$ cat src/rtl/hd44780_bus_writer.sv
// rtl/hd44780_bus_writer.sv - HD44780 write-only bus cycle generator timed by divided-clock ticks
// Optional feature macro: HD44780_FOUR_BIT_EN (4-bit bus, two E pulses per byte)
module hd44780_bus_writer #(
    parameter int SETUP_TICKS      = 1,
    parameter int E_HIGH_TICKS     = 2,
    parameter int HOLD_TICKS       = 1,
    parameter int NIBBLE_GAP_TICKS = 1,
    parameter int CMD_WAIT_TICKS   = 40,
    parameter int LONG_WAIT_TICKS  = 1640
) (
    input  logic       clk,
    input  logic       rst,
    input  logic       tick_clk,
    input  logic       wr_valid,
    input  logic       wr_rs,
    input  logic [7:0] wr_data,
    output logic       wr_ready,
    output logic       busy,
    output logic       lcd_e,
    output logic       lcd_rs,
    output logic       lcd_rw,
    output logic [7:0] lcd_db
);
    localparam int MAX_WAIT = (LONG_WAIT_TICKS > CMD_WAIT_TICKS) ? LONG_WAIT_TICKS : CMD_WAIT_TICKS;
    localparam int CW       = $clog2(MAX_WAIT + 1);

    typedef enum logic [2:0] {
        S_IDLE,
        S_SETUP,
        S_EHIGH,
        S_HOLD,
`ifdef HD44780_FOUR_BIT_EN
        S_GAP,
`endif
        S_WAIT
    } state_t;

    state_t        state_q, state_d;
    logic [CW-1:0] cnt_q, cnt_d;
    logic          rs_q, rs_d;
    logic [7:0]    data_q, data_d;
    logic          lcd_e_q, lcd_e_d;
    logic          lcd_rs_q, lcd_rs_d;
    logic [7:0]    lcd_db_q, lcd_db_d;
    logic          wr_ready_q, wr_ready_d;
    logic          sync1_q, sync2_q, sync3_q;
    logic          sync1_d, sync2_d, sync3_d;
    logic          tick;
    logic          long_wait;
`ifdef HD44780_FOUR_BIT_EN
    logic          nib_q, nib_d;
`endif

    assign sync1_d   = tick_clk;
    assign sync2_d   = sync1_q;
    assign sync3_d   = sync2_q;
    assign tick      = sync2_q & ~sync3_q;
    // Clear display / return home need the long execution wait
    assign long_wait = ~rs_q && ((data_q == 8'h01) || (data_q == 8'h02));

    always_comb begin
        state_d  = state_q;
        cnt_d    = cnt_q;
        rs_d     = rs_q;
        data_d   = data_q;
        lcd_e_d  = lcd_e_q;
        lcd_rs_d = lcd_rs_q;
        lcd_db_d = lcd_db_q;
`ifdef HD44780_FOUR_BIT_EN
        nib_d    = nib_q;
`endif
        case (state_q)
            S_IDLE: begin
                if (wr_valid && wr_ready_q) begin
                    rs_d     = wr_rs;
                    data_d   = wr_data;
                    lcd_rs_d = wr_rs;
`ifdef HD44780_FOUR_BIT_EN
                    lcd_db_d = {wr_data[7:4], 4'h0};
                    nib_d    = 1'b0;
`else
                    lcd_db_d = wr_data;
`endif
                    cnt_d    = CW'(SETUP_TICKS);
                    state_d  = S_SETUP;
                end
            end
            default: begin
                // Entry edge always loads the count, so a tick coinciding with entry is ignored
                if (tick) begin
                    if (cnt_q != CW'(1)) begin
                        cnt_d = cnt_q - CW'(1);
                    end else begin
                        case (state_q)
                            S_SETUP: begin
                                lcd_e_d = 1'b1;
                                cnt_d   = CW'(E_HIGH_TICKS);
                                state_d = S_EHIGH;
                            end
                            S_EHIGH: begin
                                lcd_e_d = 1'b0;
                                cnt_d   = CW'(HOLD_TICKS);
                                state_d = S_HOLD;
                            end
                            S_HOLD: begin
`ifdef HD44780_FOUR_BIT_EN
                                if (!nib_q) begin
                                    cnt_d   = CW'(NIBBLE_GAP_TICKS);
                                    state_d = S_GAP;
                                end else begin
                                    cnt_d   = long_wait ? CW'(LONG_WAIT_TICKS) : CW'(CMD_WAIT_TICKS);
                                    state_d = S_WAIT;
                                end
`else
                                cnt_d   = long_wait ? CW'(LONG_WAIT_TICKS) : CW'(CMD_WAIT_TICKS);
                                state_d = S_WAIT;
`endif
                            end
`ifdef HD44780_FOUR_BIT_EN
                            S_GAP: begin
                                nib_d    = 1'b1;
                                lcd_db_d = {data_q[3:0], 4'h0};
                                cnt_d    = CW'(SETUP_TICKS);
                                state_d  = S_SETUP;
                            end
`endif
                            default: begin
                                state_d = S_IDLE;
                            end
                        endcase
                    end
                end
            end
        endcase
        wr_ready_d = (state_d == S_IDLE);
    end

    always_ff @(posedge clk or negedge rst) begin
        if (!rst) begin
            state_q    <= S_IDLE;
            cnt_q      <= '0;
            rs_q       <= 1'b0;
            data_q     <= 8'h00;
            lcd_e_q    <= 1'b0;
            lcd_rs_q   <= 1'b0;
            lcd_db_q   <= 8'h00;
            wr_ready_q <= 1'b1;
            sync1_q    <= 1'b0;
            sync2_q    <= 1'b0;
            sync3_q    <= 1'b0;
`ifdef HD44780_FOUR_BIT_EN
            nib_q      <= 1'b0;
`endif
        end else begin
            state_q    <= state_d;
            cnt_q      <= cnt_d;
            rs_q       <= rs_d;
            data_q     <= data_d;
            lcd_e_q    <= lcd_e_d;
            lcd_rs_q   <= lcd_rs_d;
            lcd_db_q   <= lcd_db_d;
            wr_ready_q <= wr_ready_d;
            sync1_q    <= sync1_d;
            sync2_q    <= sync2_d;
            sync3_q    <= sync3_d;
`ifdef HD44780_FOUR_BIT_EN
            nib_q      <= nib_d;
`endif
        end
    end

    assign wr_ready = wr_ready_q;
    assign busy     = ~wr_ready_q;
    assign lcd_e    = lcd_e_q;
    assign lcd_rs   = lcd_rs_q;
    assign lcd_rw   = 1'b0;
    assign lcd_db   = lcd_db_q;
endmodule

$ cat config.mk
export PLATFORM = ihp-sg13g2
export DESIGN_NAME = hd44780_bus_writer
export DESIGN_NICKNAME = d
export VERILOG_FILES = /design/src/rtl/hd44780_bus_writer.sv
export SDC_FILE = /design/constraint.sdc
export NUM_CORES = 1
export LEC_CHECK = 0
export BUFFER_PORTS_ARGS = -buffer_cell sg13g2_buf_2
export CORE_AREA = 22 22 125 128
export CTS_CLUSTER_SIZE = 5
export DETAILED_ROUTE_END_ITERATION = 12
export DIE_AREA = 0 0 147 150
export HOLD_SLACK_MARGIN = 0.02
export PLACE_DENSITY_LB_ADDON = 0.3
export SYNTH_ARGS = -nofsm -noshare
export SYNTH_HDL_FRONTEND = slang
export SYNTH_SLANG_ARGS = --single-unit
$ cat constraint.sdc
create_clock -name clk -period 1.35 [get_ports clk]
set_input_delay 0.2025 -clock clk [delete_from_list [all_inputs] [get_ports clk]]
set_output_delay 0.2025 -clock clk [all_outputs]
set_load 0.1 [all_outputs]
==> results of run 1 <==
-- worst min path at each step --
stage                     cells past startpoint  slack, ns              start           endpoint
final                                         1       0.08           tick_clk  sync1_q$_DFF_PN0_
after CTS                                     1       0.07           tick_clk  sync1_q$_DFF_PN0_
after global placement                        0       0.18  sync1_q$_DFF_PN0_  sync2_q$_DFF_PN0_
after detailed placement                      0       0.19  sync1_q$_DFF_PN0_  sync2_q$_DFF_PN0_
after floorplan                               0       0.18  sync1_q$_DFF_PN0_  sync2_q$_DFF_PN0_
after global routing                          1       0.06           tick_clk  sync1_q$_DFF_PN0_
-- worst max-delay path: stages (launching register included) --
cell and delay (ns):
dfrbpq_1 0.21, nor4_2 0.17, buf_1 0.12, nand4_1 0.15, nor3_1 0.20, or3_1 0.13, and4_1 0.14
-- cells by family (layout without fill, tap and decap cells) --
| logic type | count (synthesis) | after routing |
|---|---|---|
| other | 1 | 1 |
| buffers and inverters | 21 | 70 |
| multiplexers | 9 | 9 |
| flip-flops | 28 | 28 |
| XOR/XNOR | 1 | 1 |
| AND/OR/NAND/NOR | 59 | 59 |
| AO/OA/AOI/OAI | 30 | 30 |
-- power groups by stage --
stage                     combinational [mW]  sequential (mW)  clock, mW
after floorplan                       0.0994             1.22          0
after global placement                 0.137             1.24          0
after detailed placement               0.139             1.24          0
after CTS                              0.139             1.22      0.356
after global routing                   0.163             1.23      0.384
final                                  0.144             1.23      0.338
-- through the flow --
stage          hold WS, ns  power (mW)  util, %
6_report            0.0846        1.71     28.8
4_1_cts             0.0741        1.72     28.6
3_3_place_gp         0.185        1.38     27.7
2_1_floorplan        0.184        1.32        -
3_5_place_dp         0.186        1.38     27.7
5_1_grt             0.0624        1.78     28.8
-- final cells by class --
class / instances / area, sq um / area share (%)
flip-flops and latches: 28 / 1370 / 45.5
multi-input cells: 99 / 1060 / 35.2
repair buffers: 49 / 406 / 13.5
clock buffers: 8 / 94.3 / 3.12
inverters: 13 / 76.2 / 2.52
tie cells: 1 / 7.26 / 0.240
-- cells in the final DEF (no fill, tap or decap), types with 2 or more instances in the layout --
master    count
buf_2        28
dfrbpq_1     27
buf_1        24
inv_1        12
o21ai_1      11
nor2_1        9
mux2_1        9
a21oi_1       8
nand2_1       7
nand3_1       6
nand2b_1      6
a22oi_1       6
nand4_1       5
a21o_1        5
buf_4         5
nor2b_1       4
nor4_1        4
nor3_1        4
or2_1         3
nor3_2        2
nand3b_1      2
and4_1        2
or3_1         2
-- routing by layer --
metal | track usage, % | vias up | part of all wire, %
Metal1 | - | 640 | -
Metal2 | 6.52 | 503 | 48
Metal3 | 5.81 | 6 | 52
Metal4 | 0 | 0 | 0.28
Metal5 | 0 | - | 0
-- timing repair --
item | CTS | global route
endpoints found under the setup margin | 0 | 3
setup buffers | 0 | 2
hold buffers | 0 | 0
gates resized for setup | 0 | 1
==> qor.yml, run 1 <==
drt_first_pass_iters: 4
routed_via_density: 5.80
post-place-cells: 188
wl_metal2_um: 2240
nNetsFinal: 210
min_period_ns: 1.25
synthToLayoutAreaGrowth_pct: 17.5
drv_cap: 0
synth_comb_area_leader: "simple AND/OR/NAND/NOR gates"
clock_latency_ns: 0.20
synth.mux.area_fraction_pct: 6.35
hpwl_um: 3720
critical_path_class: "reg2reg"
critPathCapture: "cnt_q[9]$_DFFE_PN0P_"
synth_cell_types: 27
dpl-instance-area_sq_um: 2900
fin_crit_sh_pct: 92.3
syn_avg_cell_area_sq_um: 17.3
crit_start: "cnt_q[5]$_DFFE_PN0P_"
instances_no_fill: 198
hold_viol: 0
place.port_buffers: 24
clock_power_share_pct: 19.8
pwr-share-comb_pct: 8.4
cts_max_level: 2
grt_pass1_wl_um: 7500
synth-seq-cells: 28
drive_above_1_share_pct: 19.2
tightest_slew_ns: 0.251
yosys.area.top_type: "dfrbpq_1"
core-area_sq_um: 10500
status: "finished clean"
p_int_mw: 1.40
drv_slew: 0
synth_compound_area_share_pct: 11.7
synth.most_common_cell: "dfrbpq_1"
pwr-share-seq_pct: 71.8
first_global_vias: 1257
finalWirelength_um: 4660
worstPathRequired_ns: 1.43
ios: 26
drt_iter0_markers: 37
drtAntennaViolNets: 0
synth_cells: 149
synthFlopType: "dfrbpq_1"
rows: 27
p_sw_uw: 304
skew_ns: 0.00689
fin_tns_setup_ns: 0
power_density_nw_per_um2: 565
r2r_start: "cnt_q[5]$_DFFE_PN0P_"
wl_per_cell_um: 23.5
synthSimpleGateAreaFrac_pct: 22.4
path_clk_slew_ns: 0.05
final_area_sq_um: 3020
dieArea_sq_um: 22100
clock.fmax_ghz: 0.802
antennaDiodeCount: 0
cts_tree: "built"
track_usage_pct: 3.07
rsz0062_at_grt: "no"
n_tap_cell: 0
max_slew_margin_pct: 90.0
largest_reg_flops: 11
ir_drop_uv: 2640
netlist_area_sq_um: 2570
rr_worst_depth: 6
rr_endpoint: "cnt_q[9]$_DFFE_PN0P_"
synth_area_leaders: "dfrbpq_1 (53%), mux2_1 (6.4%), o21ai_1 (3.9%)"
synth_top_area_share_pct: 53.4
root_buffer: "buf_4"
die_h_um: 150
ys_warn_count: 1
wl_metal3_um: 2410
ys_top_cells_by_count: "dfrbpq_1 (28), inv_1 (13), o21ai_1 (11)"
synth-xor-area-share_pct: 0.565
drc: 0
largest_register: "cnt_q"
routed-via-count: 1149
power.leakage_nw: 474
ys_seq_area_share_pct: 53.4
min_path_type: "in2reg"
cp-start-kind: "flip-flop"
globalplace.congestion: 0.522
initial_core_util_pct: 24.5
fillers: 729
pre_cts_slack_ns: 0.103
overflow: 0
clock_path_buffers: 2
grt_max_degree: 9
syn_nets: 162
fin_ws_ns: 0.103
worst_setup_path_end_kind: "flip-flop"
cp_data_arrival_time_ns: 1.33
clock_sinks: 28
rrSetupSlack_ns: 0.10
sw_frac_of_total_pct: 17.8
dieWidth_um: 147
crit_fanout: 3
wl_metal4_um: 13
fanout_violations: 0
final-setup-viol-count: 0
antenna_found_initial: 0
cts_buffers: 5
Power figures use the tool's default switching activity.
==> run 2, diff against run 1 <==
BUFFER_PORTS_ARGS = default   (was -buffer_cell sg13g2_buf_2)
DONT_BUFFER_PORTS = 1   (was default)
PLACE_DENSITY_LB_ADDON = default   (was 0.3)
==> qor.yml, run 2 (synthesized netlist as in run 1, its figures left out) <==
ios: 26
fin_tns_setup_ns: 0
worst_setup_path_end_kind: "flip-flop"
drt_first_pass_iters: 4
core-area_sq_um: 10500
largest_reg_flops: 11
grt_pass1_wl_um: 7060
clock_path_buffers: 2
die_h_um: 150
crit_fanout: 8
mostFrequentLayoutCell: "buf_1"
first_global_vias: 1200
grt_max_degree: 29
fanout_violations: 0
mostFrequentLayoutCells: "buf_1 (29), dfrbpq_1 (27), inv_1 (12)"
cts_max_level: 2
fin_crit_sh_pct: 91.7
rows: 27
final-setup-viol-count: 0
antenna_found_initial: 0
finalWirelength_um: 4530
cts_buffers: 5
max_slew_margin_pct: 81.8
hold_viol: 0
min_path_type: "in2async"
clock_latency_ns: 0.19
critical_path_class: "reg2reg"
drc: 0
largest_register: "cnt_q"
power.leakage_nw: 486
hold_ws_ns: 0.103
globalplace.congestion: 0.538
clock.fmax_ghz: 0.808
drv_cap: 0
ir_drop_uv: 4780
n_tap_cell: 0
dieArea_sq_um: 22100
dieWidth_um: 147
place.port_buffers: 0
total_power_mw: 1.69
power_density_nw_per_um2: 595
drtAntennaViolNets: 0
skew_ns: 0.00718
path_clk_slew_ns: 0.06
worstPathRequired_ns: 1.43
hpwl_um: 3540
rsz0062_at_grt: "no"
drv_slew: 0
clock_sinks: 28
antennaDiodeCount: 0
initial_core_util_pct: 24.5
wl_per_cell_um: 25.3
routed_via_density: 6.32
drive_above_1_share_pct: 6.70
ctsResizeCount: 0
overflow: 0
status: "finished clean"
cp-start-kind: "flip-flop"
tightest_slew_ns: 0.458
synthToLayoutAreaGrowth_pct: 10.4
cp_data_arrival_time_ns: 1.32
drt_iter0_markers: 44
root_buffer: "buf_4"
cts_tree: "built"
track_usage_pct: 2.83
routed-via-count: 1131
nNetsFinal: 191
min_period_ns: 1.24
-- run 2: changes by cell type in the layout (fill, tap and decap cells not counted), sizes merged --
cell	previous run	this run
dlygate4sd3	0	1
buf	57	37
-- run 2: worst paths after layout --
kind | start | endpoint | slack [ns] | cells past startpoint
setup / recovery | cnt_q[6]$_DFFE_PN0P_ | cnt_q[4]$_DFFE_PN0P_ | 0.11 | 7
hold / removal | rst | cnt_q[5]$_DFFE_PN0P_ | 0.10 | 0
setup reg to reg | cnt_q[6]$_DFFE_PN0P_ | cnt_q[4]$_DFFE_PN0P_ | 0.11 | 7
hold reg to reg | sync1_q$_DFF_PN0_ | sync2_q$_DFF_PN0_ | 0.20 | 0
max in group asynchronous | rst | state_q[2]$_DFF_PN0_ | 1.22 | 0
min in group clk | wr_data[7] | lcd_db[7]$_DFFE_PN0P_ | 0.14 | 1
-- run 2: area by class of cell --
cell class | count | area, sq um
Fill cell | 720 | 7640
Sequential cell | 28 | 1370
Multi-Input combinational cell | 99 | 1060
Timing Repair Buffer | 30 | 232
Clock buffer | 8 | 94.3
Inverter | 13 | 76.2
Tie cell | 1 | 7.26
-- run 2: metrics by stage --
stage	setup slack [ns]	area, sq um	utilization (%)	instances
finish	0.112	2840	27.1	179
global route	0.0259	2840	27.1	179
global placement	0.147	2730	26.0	170
floorplan	0.116	2580	-	149
detailed placement	0.145	2730	26.0	170
CTS	0.119	2820	26.9	178
-- run 2: per-layer routing --
layer   part of all wire, %  up-vias  global-route usage, %  wire length (um)
Metal1                    -      603                      -                 -
Metal2                   47      519                   5.81              2140
Metal3                   52        9                   5.51              2370
Metal4                 0.33        0                      0                15
Metal5                    0        -                      0                 0
-- run 2: report_power, final --
group          internal (mW)  switching (mW)  total, mW
sequential              1.18          0.0396       1.21
clock                  0.162           0.178      0.341
combinational         0.0564          0.0771      0.133
total                   1.39           0.295       1.69
-- run 2: critical path: stages (launching register included) --
cell	delay, ns
dfrbpq_1	0.21
nor4_2	0.21
and4_1	0.24
a22oi_1	0.10
buf_2	0.13
buf_2	0.11
a21oi_1	0.07
nand2b_1	0.07
-- run 2: what timing repair did --
| action | in CTS | in global routing |
|---|---|---|
| hold endpoints to repair | 0 | 1 |
| setup buffers | 0 | 0 |
| hold buffers | 0 | 1 |
